$ cat src/rtl/hazard_scoreboard_if.sv
// ---------------------------------------------------------------------------
// hazard_scoreboard_if
// Bundles the D-stage decode information, the per-stage result buses and the
// hazard/forwarding results that flow between the pipeline and the
// hazard scoreboard.
//
// master modport (pipeline side):
//   drives  d_wen, d_wreg, d_tnew, d_rs, d_rt, d_use_rs, d_use_rt,
//           d_tuse_rs, d_tuse_rt, d_md_start, d_md_is_div, d_md_use,
//           flush, stage_data, rf_rs_data, rf_rt_data
//   reads   stall, fwd_sel_rs, fwd_sel_rt, fwd_data_rs, fwd_data_rt,
//           md_busy, md_done
// slave modport (scoreboard side): the same signals with directions reversed.
// ---------------------------------------------------------------------------
interface hazard_scoreboard_if #(
    parameter int STAGES = 3,
    parameter int DW     = 32,
    parameter int TNEW_W = 2,
    parameter int SEL_W  = $clog2(STAGES + 1)
);
    logic                 d_wen;
    logic [4:0]           d_wreg;
    logic [TNEW_W-1:0]    d_tnew;
    logic [4:0]           d_rs;
    logic [4:0]           d_rt;
    logic                 d_use_rs;
    logic                 d_use_rt;
    logic [1:0]           d_tuse_rs;
    logic [1:0]           d_tuse_rt;
    logic                 d_md_start;
    logic                 d_md_is_div;
    logic                 d_md_use;
    logic                 flush;
    logic [STAGES*DW-1:0] stage_data;
    logic [DW-1:0]        rf_rs_data;
    logic [DW-1:0]        rf_rt_data;
    logic                 stall;
    logic [SEL_W-1:0]     fwd_sel_rs;
    logic [SEL_W-1:0]     fwd_sel_rt;
    logic [DW-1:0]        fwd_data_rs;
    logic [DW-1:0]        fwd_data_rt;
    logic                 md_busy;
    logic                 md_done;

    modport master (
        output d_wen, d_wreg, d_tnew, d_rs, d_rt, d_use_rs, d_use_rt,
               d_tuse_rs, d_tuse_rt, d_md_start, d_md_is_div, d_md_use,
               flush, stage_data, rf_rs_data, rf_rt_data,
        input  stall, fwd_sel_rs, fwd_sel_rt, fwd_data_rs, fwd_data_rt,
               md_busy, md_done
    );

    modport slave (
        input  d_wen, d_wreg, d_tnew, d_rs, d_rt, d_use_rs, d_use_rt,
               d_tuse_rs, d_tuse_rt, d_md_start, d_md_is_div, d_md_use,
               flush, stage_data, rf_rs_data, rf_rt_data,
        output stall, fwd_sel_rs, fwd_sel_rt, fwd_data_rs, fwd_data_rt,
               md_busy, md_done
    );
endinterface

$ cat src/rtl/hazard_scoreboard.sv
// ---------------------------------------------------------------------------
// hazard_scoreboard
// Registered hazard and forwarding unit for the MIPS pipeline. Every in-flight
// register write in the post-decode stages is tracked as {valid, wen, wreg,
// tnew}; the D-stage stall, forward selects and forwarded data are derived
// from that table plus the current D-stage decode. A busy counter models the
// multi-cycle mult/div unit.
//
// Ports:
//   clk    rising-edge clock
//   reset  asynchronous, active-low reset
//   bus    hazard_scoreboard_if.slave: D decode inputs, flush, per-stage
//          result buses, register-file data in; stall, forward selects,
//          forwarded data, md_busy, md_done out
// ---------------------------------------------------------------------------
module hazard_scoreboard #(
    parameter int STAGES   = 3,
    parameter int DW       = 32,
    parameter int TNEW_W   = 2,
    parameter int MULT_LAT = 5,
    parameter int DIV_LAT  = 10,
    parameter int SEL_W    = $clog2(STAGES + 1)
) (
    input  logic                clk,
    input  logic                reset,
    hazard_scoreboard_if.slave  bus
);
    localparam int MD_MAX = (DIV_LAT > MULT_LAT) ? DIV_LAT : MULT_LAT;
    localparam int CNT_W  = $clog2(MD_MAX + 1);
    localparam int CMP_W  = TNEW_W + 2;

    logic [STAGES-1:0] ent_valid;
    logic [STAGES-1:0] ent_wen;
    logic [4:0]        ent_wreg [STAGES];
    logic [TNEW_W-1:0] ent_tnew [STAGES];

    logic [CNT_W-1:0]  md_cnt;
    logic [CNT_W-1:0]  md_next;
    logic              md_done_q;

    logic              stall_rs;
    logic              stall_rt;
    logic              hit_rs;
    logic              hit_rt;
    logic              stall_int;
    logic [SEL_W-1:0]  sel_rs;
    logic [SEL_W-1:0]  sel_rt;
    logic [DW-1:0]     data_rs;
    logic [DW-1:0]     data_rt;

    // Scan the table from youngest (entry 0) to oldest. Any matching entry
    // whose result is later than the operand's use forces a stall, but only
    // the youngest match may supply forwarded data; older matches hold stale
    // values once a younger writer of the same register exists.
    always_comb begin
        stall_rs = 1'b0;
        stall_rt = 1'b0;
        hit_rs   = 1'b0;
        hit_rt   = 1'b0;
        sel_rs   = '0;
        sel_rt   = '0;
        data_rs  = bus.rf_rs_data;
        data_rt  = bus.rf_rt_data;
        for (int s = 0; s < STAGES; s++) begin
            if (ent_valid[s] && ent_wen[s] && (ent_wreg[s] == bus.d_rs) && (bus.d_rs != 5'd0)) begin
                if (bus.d_use_rs && ({2'b00, ent_tnew[s]} > {{TNEW_W{1'b0}}, bus.d_tuse_rs}))
                    stall_rs = 1'b1;
                if (!hit_rs) begin
                    hit_rs = 1'b1;
                    if (ent_tnew[s] == '0) begin
                        sel_rs  = SEL_W'(s + 1);
                        data_rs = bus.stage_data[s*DW +: DW];
                    end
                end
            end
            if (ent_valid[s] && ent_wen[s] && (ent_wreg[s] == bus.d_rt) && (bus.d_rt != 5'd0)) begin
                if (bus.d_use_rt && ({2'b00, ent_tnew[s]} > {{TNEW_W{1'b0}}, bus.d_tuse_rt}))
                    stall_rt = 1'b1;
                if (!hit_rt) begin
                    hit_rt = 1'b1;
                    if (ent_tnew[s] == '0) begin
                        sel_rt  = SEL_W'(s + 1);
                        data_rt = bus.stage_data[s*DW +: DW];
                    end
                end
            end
        end
    end

    assign stall_int       = stall_rs | stall_rt | (bus.d_md_use && (md_cnt != '0));
    assign bus.stall       = stall_int;
    assign bus.fwd_sel_rs  = sel_rs;
    assign bus.fwd_sel_rt  = sel_rt;
    assign bus.fwd_data_rs = data_rs;
    assign bus.fwd_data_rt = data_rt;
    assign bus.md_busy     = (md_cnt != '0);
    assign bus.md_done     = md_done_q;

    // Scoreboard shift register. Entries age by one stage per clock with
    // their tnew counting down to zero. A stalled D instruction will be
    // re-presented, so it enters as a bubble instead. Flush wipes the table
    // and wins over both the shift and the load.
    always_ff @(posedge clk or negedge reset) begin
        if (!reset) begin
            ent_valid <= '0;
            ent_wen   <= '0;
            for (int k = 0; k < STAGES; k++) begin
                ent_wreg[k] <= '0;
                ent_tnew[k] <= '0;
            end
        end else if (bus.flush) begin
            ent_valid <= '0;
            ent_wen   <= '0;
            for (int k = 0; k < STAGES; k++)
                ent_tnew[k] <= '0;
        end else begin
            for (int k = 1; k < STAGES; k++) begin
                ent_valid[k] <= ent_valid[k-1];
                ent_wen[k]   <= ent_wen[k-1];
                ent_wreg[k]  <= ent_wreg[k-1];
                ent_tnew[k]  <= (ent_tnew[k-1] == '0) ? '0 : ent_tnew[k-1] - TNEW_W'(1);
            end
            if (stall_int) begin
                ent_valid[0] <= 1'b0;
                ent_wen[0]   <= 1'b0;
                ent_wreg[0]  <= '0;
                ent_tnew[0]  <= '0;
            end else begin
                ent_valid[0] <= 1'b1;
                ent_wen[0]   <= bus.d_wen && (bus.d_wreg != 5'd0);
                ent_wreg[0]  <= bus.d_wreg;
                ent_tnew[0]  <= bus.d_tnew;
            end
        end
    end

    // Next value of the mult/div busy counter. Only a D instruction that
    // actually issues (not stalled, not flushed) may start the unit.
    always_comb begin
        md_next = md_cnt;
        if (!bus.flush && !stall_int && bus.d_md_start)
            md_next = bus.d_md_is_div ? CNT_W'(DIV_LAT) : CNT_W'(MULT_LAT);
        else if (md_cnt != '0)
            md_next = md_cnt - CNT_W'(1);
    end

    // Busy counter and its completion pulse, which is registered so that it
    // is high for exactly the cycle after the counter expires.
    always_ff @(posedge clk or negedge reset) begin
        if (!reset) begin
            md_cnt    <= '0;
            md_done_q <= 1'b0;
        end else begin
            md_cnt    <= md_next;
            md_done_q <= (md_cnt == CNT_W'(1)) && (md_next == '0);
        end
    end
endmodule
$ cat src/flat_wrapper.sv
// flat-port wrapper written by rule: the top's interface ports become plain ports
module hazard_scoreboard_flat 
#(
    parameter int STAGES   = 3,
    parameter int DW       = 32,
    parameter int TNEW_W   = 2,
    parameter int MULT_LAT = 5,
    parameter int DIV_LAT  = 10,
    parameter int SEL_W    = $clog2(STAGES + 1)
)
  (clk, reset, bus_d_wen, bus_d_wreg, bus_d_tnew, bus_d_rs, bus_d_rt, bus_d_use_rs, bus_d_use_rt, bus_d_tuse_rs, bus_d_tuse_rt, bus_d_md_start, bus_d_md_is_div, bus_d_md_use, bus_flush, bus_stage_data, bus_rf_rs_data, bus_rf_rt_data, bus_stall, bus_fwd_sel_rs, bus_fwd_sel_rt, bus_fwd_data_rs, bus_fwd_data_rt, bus_md_busy, bus_md_done);
  hazard_scoreboard_if #(.STAGES(STAGES), .DW(DW), .TNEW_W(TNEW_W), .SEL_W(SEL_W)) bus_i ();
  input  logic clk;
  input  logic reset;
  input wire logic [$bits(bus_i.d_wen)-1:0] bus_d_wen;
  input wire logic [$bits(bus_i.d_wreg)-1:0] bus_d_wreg;
  input wire logic [$bits(bus_i.d_tnew)-1:0] bus_d_tnew;
  input wire logic [$bits(bus_i.d_rs)-1:0] bus_d_rs;
  input wire logic [$bits(bus_i.d_rt)-1:0] bus_d_rt;
  input wire logic [$bits(bus_i.d_use_rs)-1:0] bus_d_use_rs;
  input wire logic [$bits(bus_i.d_use_rt)-1:0] bus_d_use_rt;
  input wire logic [$bits(bus_i.d_tuse_rs)-1:0] bus_d_tuse_rs;
  input wire logic [$bits(bus_i.d_tuse_rt)-1:0] bus_d_tuse_rt;
  input wire logic [$bits(bus_i.d_md_start)-1:0] bus_d_md_start;
  input wire logic [$bits(bus_i.d_md_is_div)-1:0] bus_d_md_is_div;
  input wire logic [$bits(bus_i.d_md_use)-1:0] bus_d_md_use;
  input wire logic [$bits(bus_i.flush)-1:0] bus_flush;
  input wire logic [$bits(bus_i.stage_data)-1:0] bus_stage_data;
  input wire logic [$bits(bus_i.rf_rs_data)-1:0] bus_rf_rs_data;
  input wire logic [$bits(bus_i.rf_rt_data)-1:0] bus_rf_rt_data;
  output wire logic [$bits(bus_i.stall)-1:0] bus_stall;
  output wire logic [$bits(bus_i.fwd_sel_rs)-1:0] bus_fwd_sel_rs;
  output wire logic [$bits(bus_i.fwd_sel_rt)-1:0] bus_fwd_sel_rt;
  output wire logic [$bits(bus_i.fwd_data_rs)-1:0] bus_fwd_data_rs;
  output wire logic [$bits(bus_i.fwd_data_rt)-1:0] bus_fwd_data_rt;
  output wire logic [$bits(bus_i.md_busy)-1:0] bus_md_busy;
  output wire logic [$bits(bus_i.md_done)-1:0] bus_md_done;
  assign bus_i.d_wen = bus_d_wen;
  assign bus_i.d_wreg = bus_d_wreg;
  assign bus_i.d_tnew = bus_d_tnew;
  assign bus_i.d_rs = bus_d_rs;
  assign bus_i.d_rt = bus_d_rt;
  assign bus_i.d_use_rs = bus_d_use_rs;
  assign bus_i.d_use_rt = bus_d_use_rt;
  assign bus_i.d_tuse_rs = bus_d_tuse_rs;
  assign bus_i.d_tuse_rt = bus_d_tuse_rt;
  assign bus_i.d_md_start = bus_d_md_start;
  assign bus_i.d_md_is_div = bus_d_md_is_div;
  assign bus_i.d_md_use = bus_d_md_use;
  assign bus_i.flush = bus_flush;
  assign bus_i.stage_data = bus_stage_data;
  assign bus_i.rf_rs_data = bus_rf_rs_data;
  assign bus_i.rf_rt_data = bus_rf_rt_data;
  assign bus_stall = bus_i.stall;
  assign bus_fwd_sel_rs = bus_i.fwd_sel_rs;
  assign bus_fwd_sel_rt = bus_i.fwd_sel_rt;
  assign bus_fwd_data_rs = bus_i.fwd_data_rs;
  assign bus_fwd_data_rt = bus_i.fwd_data_rt;
  assign bus_md_busy = bus_i.md_busy;
  assign bus_md_done = bus_i.md_done;
  hazard_scoreboard #(.STAGES(STAGES), .DW(DW), .TNEW_W(TNEW_W), .MULT_LAT(MULT_LAT), .DIV_LAT(DIV_LAT), .SEL_W(SEL_W)) u_core (.clk(clk), .reset(reset), .bus(bus_i));
endmodule
$ cat config.mk
export PLATFORM = ihp-sg13g2
export DESIGN_NAME = hazard_scoreboard_flat
export DESIGN_NICKNAME = d
export VERILOG_FILES = /design/src/rtl/hazard_scoreboard_if.sv /design/src/rtl/hazard_scoreboard.sv /design/src/flat_wrapper.sv
export SDC_FILE = /design/constraint.sdc
export NUM_CORES = 1
export LEC_CHECK = 0
export BUFFER_PORTS_ARGS = -buffer_cell sg13g2_buf_2
export CAP_MARGIN = 20
export CORE_MARGIN = 25
export CORE_UTILIZATION = 52
export CTS_CLUSTER_SIZE = 6
export DETAILED_ROUTE_END_ITERATION = 10
export PLACE_DENSITY = 0.89
export REMOVE_ABC_BUFFERS = 1
export SLEW_MARGIN = 15
export SYNTH_ARGS = -nofsm -noshare
export SYNTH_HDL_FRONTEND = slang
export SYNTH_SLANG_ARGS = --single-unit
$ cat constraint.sdc
create_clock -name clk -period 3.5 [get_ports clk]
set_input_delay 0.175 -clock clk [delete_from_list [all_inputs] [get_ports clk]]
set_output_delay 0.175 -clock clk [all_outputs]
set_load 0.1 [all_outputs]
==> flow_metrics.env, run 1 <==
export IMPL_routedWlPerCell_um=32.8
export IMPL_cp_arrival_ns=2.38
export IMPL_cts_buffers=9
export IMPL_wl_metal2_um=13600
export IMPL_grt_pass1_wl_um=42000
export IMPL_cts_sinks=32
export IMPL_rsz0062_at_grt="false"
export IMPL_area_delta_synth_final_pct=33.1
export IMPL_yosysSeqAreaShare=0.215
export IMPL_hold_path_class="in2reg"
export IMPL_grt_pass1_vias=5463
export IMPL_syn_area_um2=7290
export IMPL_antenna_found_initial=0
export IMPL_crit_buf_inv=3
export IMPL_clk_pin_slew_ns=0.04
export IMPL_num_antenna_cells=0
export IMPL_pwr_share_clk=0.131
export IMPL_cp_end_kind="primary output"
export IMPL_finalSetupViolCount=0
export IMPL_core_area_um2=13300
export IMPL_yosys_area_share_simple=0.274
export IMPL_status="finished, final reports clean"
export IMPL_ctsHoldBuffers=0
export IMPL_grt_max_degree=9
export IMPL_yosysTopAreaCell="dfrbpq_1"
export IMPL_firstDrtPassIters=4
export IMPL_root_buffer="buf_4"
export IMPL_die_h_um=168
export IMPL_synthFlopType="dfrbpq_1"
export IMPL_fin_util=0.727
export IMPL_wl_metal3_um=12500
export IMPL_finalSetupTns_ns=0
export IMPL_nFillCells=661
export IMPL_power_share_combinational=0.402
export IMPL_cp_common_cell="o21ai_1"
export IMPL_synth_compound_area_share=0.229
export IMPL_hpwl_um=25800
export IMPL_drv_fanout=0
export IMPL_clk_latency_ns=0.22
export IMPL_dpl_cell_area_um2=9570
export IMPL_die_w_um=168
export IMPL_initial_core_util=0.547
export IMPL_track_usage=0.133
export IMPL_avgSynthCellArea_um2=12.0
export IMPL_seq_power_share=0.467
export IMPL_muxShareOfSynthArea=0.114
export IMPL_p_int_uw=892
export IMPL_worst_path_max_delay_cell="nand3_1"
export IMPL_synth_top_area_frac=0.215
export IMPL_row_count=30
export IMPL_leakagePower_nw=291
export IMPL_cts_buffer_depth=2
export IMPL_min_period_ns=2.56
export IMPL_slew_headroom=0.807
export IMPL_crit_chain="or2_1 > a221oi_1 > nand3_1 > o21ai_1 > buf_1 > buf_1 > o21ai_1 > o21ai_1 > buf_2"
export IMPL_p_sw_frac=0.355
export IMPL_n_tap_cell=0
export IMPL_wl_metal4_um=2740
export IMPL_period_share=0.730
export IMPL_cts_setup_buffers=0
export IMPL_pwr_density_cell_nw_per_um2=143
export IMPL_cts_tree="done"
export IMPL_grt_overflow_total=0
export IMPL_drv_cap=0
export IMPL_drive_gt1_frac=0.314
export IMPL_cts_htree_levels=3
export IMPL_viasPerCell=6.41
export IMPL_synth_warnings=1
export IMPL_skew_ns=0.00809
export IMPL_max_freq_ghz=0.391
export IMPL_ys_seq_elements=32
export IMPL_design_die_area_um2=28400
export IMPL_hold_viol_final=0
export IMPL_synthCells=609
export IMPL_slew_violations=0
export IMPL_drt_initial_drc_count=437
export IMPL_drt_antenna_violating_nets=0
export IMPL_vias=5663
export IMPL_p_sw_uw=490
export IMPL_worstMarginPinSlew_ns=0.485
export IMPL_critical_path_peak_fanout=8
export IMPL_drc_errors=0
export IMPL_multi_input_area_um2=4880
export IMPL_start_kind="flop"
export IMPL_synth_xor_area_share=0.0518
export IMPL_gp_congestion=0.691
export IMPL_fin_nets=1076
export IMPL_slowest_delay_ns=0.30
export IMPL_synth_cell_types=30
export IMPL_layout_setup_ws_ns=0.945
export IMPL_crit_family="compound AO/OA/AOI/OAI gates"
export IMPL_ir_drop_mv=2.94
export IMPL_synth_area_leaders="dfrbpq_1 (22%), mux2_1 (11%), o21ai_1 (9.7%)"
export IMPL_criticalPathCategory="reg2out"
export IMPL_io_buffers=260
export IMPL_wirelength_um=29000
export IMPL_yosysMostFrequentCell="o21ai_1"
export IMPL_io_pins=261
export IMPL_pre_cts_ws_ns=1.18
export IMPL_cts_resized=0
export IMPL_synth_comb_area_leader="simple AND/OR/NAND/NOR gates"
export IMPL_regArea_um2=1570
export IMPL_finalInstanceArea_um2=9700
export IMPL_synth_top_cells_by_count="o21ai_1 (78), inv_1 (72), nand2_1 (57)"
export IMPL_required_ns=3.32
-- power groups by stage --
stage	logic (mW)	registers [mW]	clock network, mW
floorplan	0.357	0.650	0
global placement	0.537	0.646	0
detailed placement	0.551	0.650	0
CTS	0.553	0.645	0.182
global route	0.587	0.654	0.200
finish	0.556	0.646	0.181
-- flip-flops by register name, summed over array words and instances, names as in the netlist --
name                cells
u_core.ent_wen          3
u_core.md_cnt           4
u_core.bus.md_done      1
u_core.ent_tnew         6
u_core.ent_valid        3
u_core.ent_wreg        15
-- cells by family (layout without fill, tap and decap cells) --
kind of cell | count (synthesis) | count (layout)
AND/OR/NAND/NOR | 227 | 227
AO/OA/AOI/OAI | 161 | 161
buffers and inverters | 117 | 392
multiplexers | 46 | 46
flip-flops | 32 | 32
XOR/XNOR | 26 | 26
-- per-layer routing --
metal	vias to the layer above	part of all wire	track usage
Metal4	12	0.094	0.0174
Metal2	2621	0.47	0.331
Metal5	-	0.0050	0
Metal1	2630	-	-
Metal3	400	0.43	0.200
-- worst min-delay path, stage by stage --
cell,delay [ns]
buf_2,0.06
inv_1,0.03
nor3_1,0.03
-- through the flow --
step,hold slack [ns],power (mW),cells
6_report,0.104,1.38,884
5_1_grt,0.0917,1.44,884
4_1_cts,0.0965,1.38,884
3_5_place_dp,0.266,1.20,875
3_3_place_gp,0.261,1.18,875
2_1_floorplan,0.228,1.01,564
-- area by class of cell --
cell class	count	area share
timing repair buffer	311	0.282
sequential	32	0.162
multi-input combinational	460	0.503
inverter	72	0.0404
clock buffer	9	0.0135
-- path summary, 6_finish.rpt --
| path | startpoint | to | slack [ns] | cells after the start |
|---|---|---|---|---|
| max | u_core.ent_wreg[5]$_DFFE_PN0N_ | bus_fwd_data_rs[0] | 0.94 | 9 |
| min | bus_d_tnew[1] | u_core.ent_tnew[5]$_DFF_PN0_ | 0.10 | 3 |
| max reg2reg | u_core.ent_wreg[4]$_DFFE_PN0N_ | u_core.ent_wreg[11]$_DFFE_PN0N_ | 2.01 | 7 |
| min reg2reg | u_core.ent_wen[1]$_DFF_PN0_ | u_core.ent_wen[2]$_DFF_PN0_ | 0.29 | 1 |
| max in group asynchronous | reset | u_core.md_cnt[1]$_DFF_PN0_ | 2.80 | 3 |
| min in group asynchronous | reset | u_core.ent_wreg[10]$_DFFE_PN0N_ | 0.18 | 1 |
-- cells in the final DEF (no fill, tap or decap) --
master | synthesis | routed
inv_1 | 72 | 72
a21oi_2 | 1 | 1
or2_1 | 36 | 36
and2_1 | 8 | 8
nor2_1 | 40 | 40
mux2_1 | 46 | 46
nand2b_1 | 38 | 38
a21oi_1 | 42 | 42
xnor2_1 | 8 | 8
or4_1 | 1 | 1
a22oi_1 | 3 | 3
and4_1 | 1 | 1
buf_4 | 2 | 9
nand4_1 | 5 | 5
buf_2 | 16 | 261
dfrbpq_1 | 32 | 32
o21ai_1 | 78 | 78
nand3_1 | 6 | 6
nor2_2 | 1 | 1
a221oi_1 | 36 | 36
nor2b_1 | 17 | 17
a21o_1 | 1 | 1
nand2_1 | 57 | 57
buf_1 | 22 | 50
xor2_1 | 18 | 18
nor3_1 | 6 | 6
nor4_1 | 2 | 2
nor4_2 | 6 | 6
and3_1 | 3 | 3
(Power assumes the default switching activity.)
==> inputs of run 2 (changes only) <==
Settings changed: ABC_AREA set to 1, CORE_UTILIZATION 52 to 46, PLACE_DENSITY 0.89 to 0.8.
Clock period 3.5 ns to 2.2 ns, I/O delays scaled along.
==> run 2 against run 1 <==
Die area up 22%; non-clock buffer count up 42; synthesized cell count up 38%; sequential power up 52%; via count up 27%; critical endpoint is now bus_fwd_data_rs[22].
==> flow_metrics.env, run 2 <==
export IMPL_ctsHoldBuffers=0
export IMPL_pwr_share_clk=0.117
export IMPL_initial_core_util=0.476
export IMPL_n_tap_cell=0
export IMPL_fin_nets=1331
export IMPL_nFillCells=989
export IMPL_synth_top_cells_by_count="nand2_1 (203), a21oi_1 (112), inv_1 (97)"
export IMPL_status="finished, final reports clean"
export IMPL_final_cell_mix="buf_2 (238), nand2_1 (201), a21oi_1 (112)"
export IMPL_synthCells=841
export IMPL_hpwl_um=29700
export IMPL_r2r_cells=11
export IMPL_largest_reg_flops=15
export IMPL_grt_overflow_total=0
export IMPL_avgSynthCellArea_um2=10.1
export IMPL_yosysTopAreaCell="dfrbpq_1"
export IMPL_whs_path_depth=2
export IMPL_pre_cts_ws_ns=0.268
export IMPL_design_die_area_um2=34600
export IMPL_cts_tree="done"
export IMPL_pwr_density_cell_nw_per_um2=204
export IMPL_slew_headroom=0.898
export IMPL_min_period_ns=2.06
export IMPL_routedWlPerCell_um=29.8
export IMPL_worstMarginPinSlew_ns=0.257
export IMPL_skew_ns=0.00532
export IMPL_synth_warnings=1
export IMPL_p_int_mw=1.50
export IMPL_area_delta_synth_final_pct=41.3
export IMPL_required_ns=2.09
export IMPL_die_w_um=186
export IMPL_yosysSeqAreaShare=0.184
export IMPL_p_sw_frac=0.392
export IMPL_synth_area_leaders="dfrbpq_1 (18%), nand2_1 (17%), a21oi_1 (12%)"
export IMPL_ir_drop_mv=5.67
export IMPL_max_freq_ghz=0.486
export IMPL_gp_congestion=0.673
export IMPL_drive_gt1_frac=0.265
export IMPL_finalSetupViolCount=0
export IMPL_cts_sinks=32
export IMPL_die_h_um=186
export IMPL_firstDrtPassIters=5
export IMPL_cp_end_kind="primary output"
export IMPL_cp_arrival_ns=1.95
export IMPL_finalInstanceArea_um2=12000
export IMPL_drv_fanout=0
export IMPL_cts_htree_levels=3
export IMPL_layout_setup_ws_ns=0.143
export IMPL_criticalPathCategory="reg2out"
export IMPL_root_buffer="buf_4"
export IMPL_drt_initial_drc_count=654
export IMPL_syn_area_um2=8530
export IMPL_grt_pass1_wl_um=48100
export IMPL_wirelength_um=34000
export IMPL_start_kind="flop"
export IMPL_yosysMostFrequentCell="nand2_1"
export IMPL_synthFlopType="dfrbpq_1"
export IMPL_top_register="u_core.ent_wreg"
export IMPL_num_antenna_cells=0
export IMPL_fin_hold_ws_ns=0.0422
export IMPL_final_common_cell="buf_2"
export IMPL_dpl_cell_area_um2=11800
export IMPL_clk_latency_ns=0.22
export IMPL_ys_seq_elements=32
export IMPL_cts_buffer_depth=2
export IMPL_grt_max_degree=9
export IMPL_clk_pin_slew_ns=0.04
export IMPL_drv_cap=0
export IMPL_synth_top_area_frac=0.184
export IMPL_drt_antenna_violating_nets=0
export IMPL_finalSetupTns_ns=0
export IMPL_vias=7178
export IMPL_antenna_found_initial=0
export IMPL_drc_errors=0
export IMPL_synth_cell_types=27
export IMPL_leakagePower_nw=450
export IMPL_hold_viol_final=0
export IMPL_cts_buffers=9
export IMPL_r2r_slack_ns=0.65
export IMPL_core_area_um2=17900
export IMPL_row_count=35
export IMPL_p_sw_uw=965
export IMPL_hold_path_class="in2reg"
export IMPL_grt_pass1_vias=6644
export IMPL_io_buffers=260
export IMPL_track_usage=0.125
export IMPL_critical_path_peak_fanout=8
export IMPL_viasPerCell=6.30
export IMPL_seq_power_share=0.400
export IMPL_slew_violations=0
export IMPL_reg_top3="u_core.ent_wreg (15), u_core.ent_tnew (6), u_core.md_cnt (4)"
export IMPL_period_share=0.935
export IMPL_power_share_combinational=0.484
export IMPL_io_pins=261
[run 2: changes by cell type in the layout (fill, tap and decap cells not counted), sizes merged, moves of 30 or more]
cell and change:
a21oi +69, a22oi +32, buf +42, inv +30
mux2 -46, nand2 +150, nand2b -31, nand3 +46
or2 -36
[run 2: timing repair]
action / in CTS / in global routing
resized for setup: 1 / 22
pin swaps: 0 / 0
setup buffers: 0 / 2
endpoints found under the setup margin: 1 / 50
[run 2: final cells by class]
| class | count | area [um^2] | share of cell area |
|---|---|---|---|
| inverter | 102 | 570 | 0.0473 |
| clock buffer | 9 | 131 | 0.0108 |
| sequential | 32 | 1570 | 0.130 |
| multi-input combinational | 643 | 5770 | 0.479 |
| timing repair buffer | 353 | 4010 | 0.333 |
[run 2: kinds of logic (layout without fill, tap and decap cells)]
logic type	count (synthesis)	after routing	synth area share
buf+inv	166	464	0.140
simple gates	367	367	0.343
flops	32	32	0.184
xor+xnor	18	18	0.0306
compound gates	258	258	0.302
[run 2: metrics by stage]
stage	power (mW)	utilization	std cells
after floorplan	1.70	-	777
after global placement	2.13	0.660	1128
after detailed placement	2.15	0.660	1128
after CTS	2.44	0.667	1137
after global routing	2.58	0.673	1139
final	2.46	0.673	1139
[run 2: final timing paths]
| check | to | startpoint |
|---|---|---|
| worst min register to register | u_core.ent_valid[1]$_DFF_PN0_ | u_core.ent_valid[0]$_DFF_PN0_ |
| worst max-delay path | bus_fwd_data_rs[22] | u_core.ent_wreg[10]$_DFFE_PN0N_ |
| min in group asynchronous | u_core.ent_wreg[11]$_DFFE_PN0N_ | reset |
| worst min-delay path | u_core.ent_tnew[4]$_DFF_PN0_ | bus_d_tnew[0] |
| max in group asynchronous | u_core.ent_wreg[10]$_DFFE_PN0N_ | reset |
| worst max register to register | u_core.md_cnt[3]$_DFF_PN0_ | u_core.ent_wreg[5]$_DFFE_PN0N_ |
[run 2: power groups by stage]
| stage | combinational (mW) | clock (mW) | sequential (mW) |
|---|---|---|---|
| CTS | 1.17 | 0.292 | 0.983 |
| finish | 1.19 | 0.288 | 0.984 |
| global route | 1.28 | 0.315 | 0.993 |
| global placement | 1.14 | 0 | 0.988 |
| floorplan | 0.699 | 0 | 1.00 |
| detailed placement | 1.16 | 0 | 0.991 |
[run 2: worst max-delay path: stages (launching register included)]
cell	delay [ns]
dfrbpq_1	0.21
inv_1	0.11
a21oi_1	0.11
nand2_1	0.08
nor2_1	0.10
nand2_2	0.10
inv_2	0.09
buf_1	0.18
buf_1	0.20
a221oi_1	0.07
a21oi_1	0.12
nand2_1	0.07
o21ai_1	0.07
buf_4	0.21
[run 2: per-layer routing]
metal	global-route usage	wire (um)	vias up
Metal1	-	-	3434
Metal2	0.310	16000	3317
Metal3	0.197	15200	420
Metal4	0.00827	2700	7
Metal5	0	58	-
==> inputs of run 3 (changes only) <==
Settings changed: CORE_UTILIZATION 46 to 40, PLACE_DENSITY 0.8 to 0.71.
==> run 3 against run 2 <==
Clock skew down 0.0015 ns; final area down 3.5%; combinational power down 5%; critical path type unchanged; utilization fell by 12 points; largest power group unchanged; hold slack gained 0.051 ns; sequential cell count is the same; routed wire length down 0.21%; die area up 11%; register-to-register slack better by 0.13 ns; worst setup slack lost 0.0081 ns.
==> flow_metrics.env, run 3 (synthesized netlist as in run 2, its figures left out) <==
export IMPL_required_ns=2.09
export IMPL_firstDrtPassIters=5
export IMPL_cts_setup_buffers=0
export IMPL_cts_buffers=9
export IMPL_cts_htree_levels=3
export IMPL_nFillCells=1338
export IMPL_num_antenna_cells=0
export IMPL_hpwl_um=29600
export IMPL_cts_buffer_depth=2
export IMPL_io_buffers=260
export IMPL_ir_drop_mv=6.66
export IMPL_viasPerCell=6.17
export IMPL_hold_path_class="in2reg"
export IMPL_grt_max_degree=9
export IMPL_seq_power_share=0.382
export IMPL_cp_common_cell="nand2_1"
export IMPL_drv_cap=0
export IMPL_top_register="u_core.ent_wreg"
export IMPL_gp_congestion=0.685
export IMPL_layout_setup_ws_ns=0.135
export IMPL_grt_use_metal4=0.00194
export IMPL_grt_pass1_wl_um=49400
export IMPL_reg_top3="u_core.ent_wreg (15), u_core.ent_tnew (6), u_core.md_cnt (4)"
export IMPL_fin_nets=1335
export IMPL_wl_metal3_um=15400
export IMPL_grt_overflow_total=0
export IMPL_status="finished, final reports clean"
export IMPL_leakagePower_nw=633
export IMPL_cts_sinks=32
export IMPL_area_delta_synth_final_pct=36.4
export IMPL_criticalPathCategory="reg2out"
export IMPL_root_buffer="buf_8"
export IMPL_slowest_delay_ns=0.25
export IMPL_slew_violations=0
export IMPL_final_cell_mix="buf_2 (249), nand2_1 (202), a21oi_1 (112)"
export IMPL_period_share=0.939
export IMPL_pre_cts_ws_ns=0.262
export IMPL_p_sw_frac=0.377
export IMPL_power_share_combinational=0.439
export IMPL_max_freq_ghz=0.484
export IMPL_skew_ns=0.00380
export IMPL_p_int_mw=1.61
export IMPL_gr_max_usage_layer="Metal2"
export IMPL_finalSetupViolCount=0
export IMPL_gr_usage_metal3=0.183
export IMPL_io_pins=261
export IMPL_p_sw_uw=972
export IMPL_critical_path_peak_fanout=8
export IMPL_die_w_um=196
export IMPL_wirelength_um=33900
export IMPL_clk_latency_ns=0.17
export IMPL_worst_path_max_delay_cell="buf_2"
export IMPL_largest_reg_flops=15
export IMPL_wl_metal2_um=17000
export IMPL_design_die_area_um2=38400
export IMPL_die_h_um=196
export IMPL_drc_errors=0
export IMPL_routedWlPerCell_um=29.7
export IMPL_rsz0062_at_grt="false"
export IMPL_cts_tree="done"
export IMPL_drt_antenna_violating_nets=0
export IMPL_start_kind="flop"
export IMPL_pwr_density_cell_nw_per_um2=222
export IMPL_worstMarginPinSlew_ns=0.270
export IMPL_wl_metal4_um=1500
export IMPL_clk_pin_slew_ns=0.02
export IMPL_grt_pass1_vias=6744
export IMPL_fin_util=0.557
export IMPL_min_period_ns=2.06
export IMPL_pwr_share_clk=0.179
export IMPL_row_count=38
export IMPL_hold_viol_final=0
export IMPL_drive_gt1_frac=0.255
export IMPL_gr_usage_metal2=0.279
export IMPL_antenna_found_initial=0
export IMPL_core_area_um2=20900
export IMPL_drt_initial_drc_count=566
export IMPL_crit_chain="xnor2_1 > nand2_1 > nor2_1 > nand2_1 > nand4_1 > nand2b_1 > buf_8 > buf_1 > nand3_1 > o21ai_1 > buf_2"
export IMPL_cp_arrival_ns=1.95
export IMPL_vias=7054
export IMPL_final_common_cell="buf_2"
export IMPL_drv_fanout=0
export IMPL_cp_end_kind="primary output"
export IMPL_initial_core_util=0.408
export IMPL_slew_headroom=0.892
export IMPL_track_usage=0.113
export IMPL_n_tap_cell=0
## run 3: through the flow
stage / power [mW] / instances / setup TNS (ns) / area [um^2] / hold slack (ns)
after floorplan: 1.70 / 777 / -96.86 / 7900 / 0.163
after global placement: 2.09 / 1134 / 0 / 11400 / 0.262
after detailed placement: 2.11 / 1134 / 0 / 11400 / 0.269
after CTS: 2.57 / 1143 / 0 / 11600 / 0.0880
after global routing: 2.71 / 1143 / 0 / 11600 / 0.0848
final: 2.58 / 1143 / 0 / 11600 / 0.0931
## run 3: worst max-delay path, delay by kind of cell, from the launching register on
kind / cells / cell delay (ns)
buffers and inverters: 3 / 0.60
AOI/OAI and AO/OA: 1 / 0.07
and+or+nand+nor: 6 / 0.74
xor gates and xnor gates: 1 / 0.15
DFF: 1 / 0.23
## run 3: routing by layer
layer   up-vias  part of all wire
Metal5        -           0.00097
Metal4        3             0.044
Metal3      295              0.45
Metal2     3312              0.50
Metal1     3444                 -
## run 3: worst paths after layout
check | slack [ns] | cells past startpoint | endpoint | start
worst max-delay path | 0.14 | 11 | bus_fwd_data_rt[5] | u_core.ent_wreg[8]$_DFFE_PN0N_
worst min-delay path | 0.09 | 3 | u_core.ent_wen[0]$_DFF_PN0_ | bus_d_wen
worst max register to register | 0.78 | 13 | u_core.md_cnt[3]$_DFF_PN0_ | u_core.ent_wreg[5]$_DFFE_PN0N_
worst min register to register | 0.28 | 1 | u_core.ent_wen[2]$_DFF_PN0_ | u_core.ent_wen[1]$_DFF_PN0_
max in group asynchronous | 1.47 | 3 | u_core.ent_tnew[0]$_DFF_PN0_ | reset
min in group asynchronous | 0.19 | 1 | u_core.ent_wreg[10]$_DFFE_PN0N_ | reset
## run 3: power groups by stage
stage                     Clock [mW]  Sequential (mW)  Combinational (mW)
after CTS                      0.467            0.984                1.12
after detailed placement           0            0.990                1.12
after global routing           0.495            0.996                1.22
after floorplan                    0             1.00               0.699
after global placement             0            0.988                1.10
final                          0.461            0.985                1.13
## run 3: area by class of cell
cell class,count,area (um^2),area share
multi-input combinational,643,5770,0.496
clock buffer,9,212,0.0183
inverter,102,570,0.0490
sequential,32,1570,0.135
timing repair buffer,357,3510,0.302
## run 3: what timing repair did
item / CTS / global route
hold buffers: 0 / 0
gates resized for setup: 0 / 8
setup endpoints to repair: 0 / 18
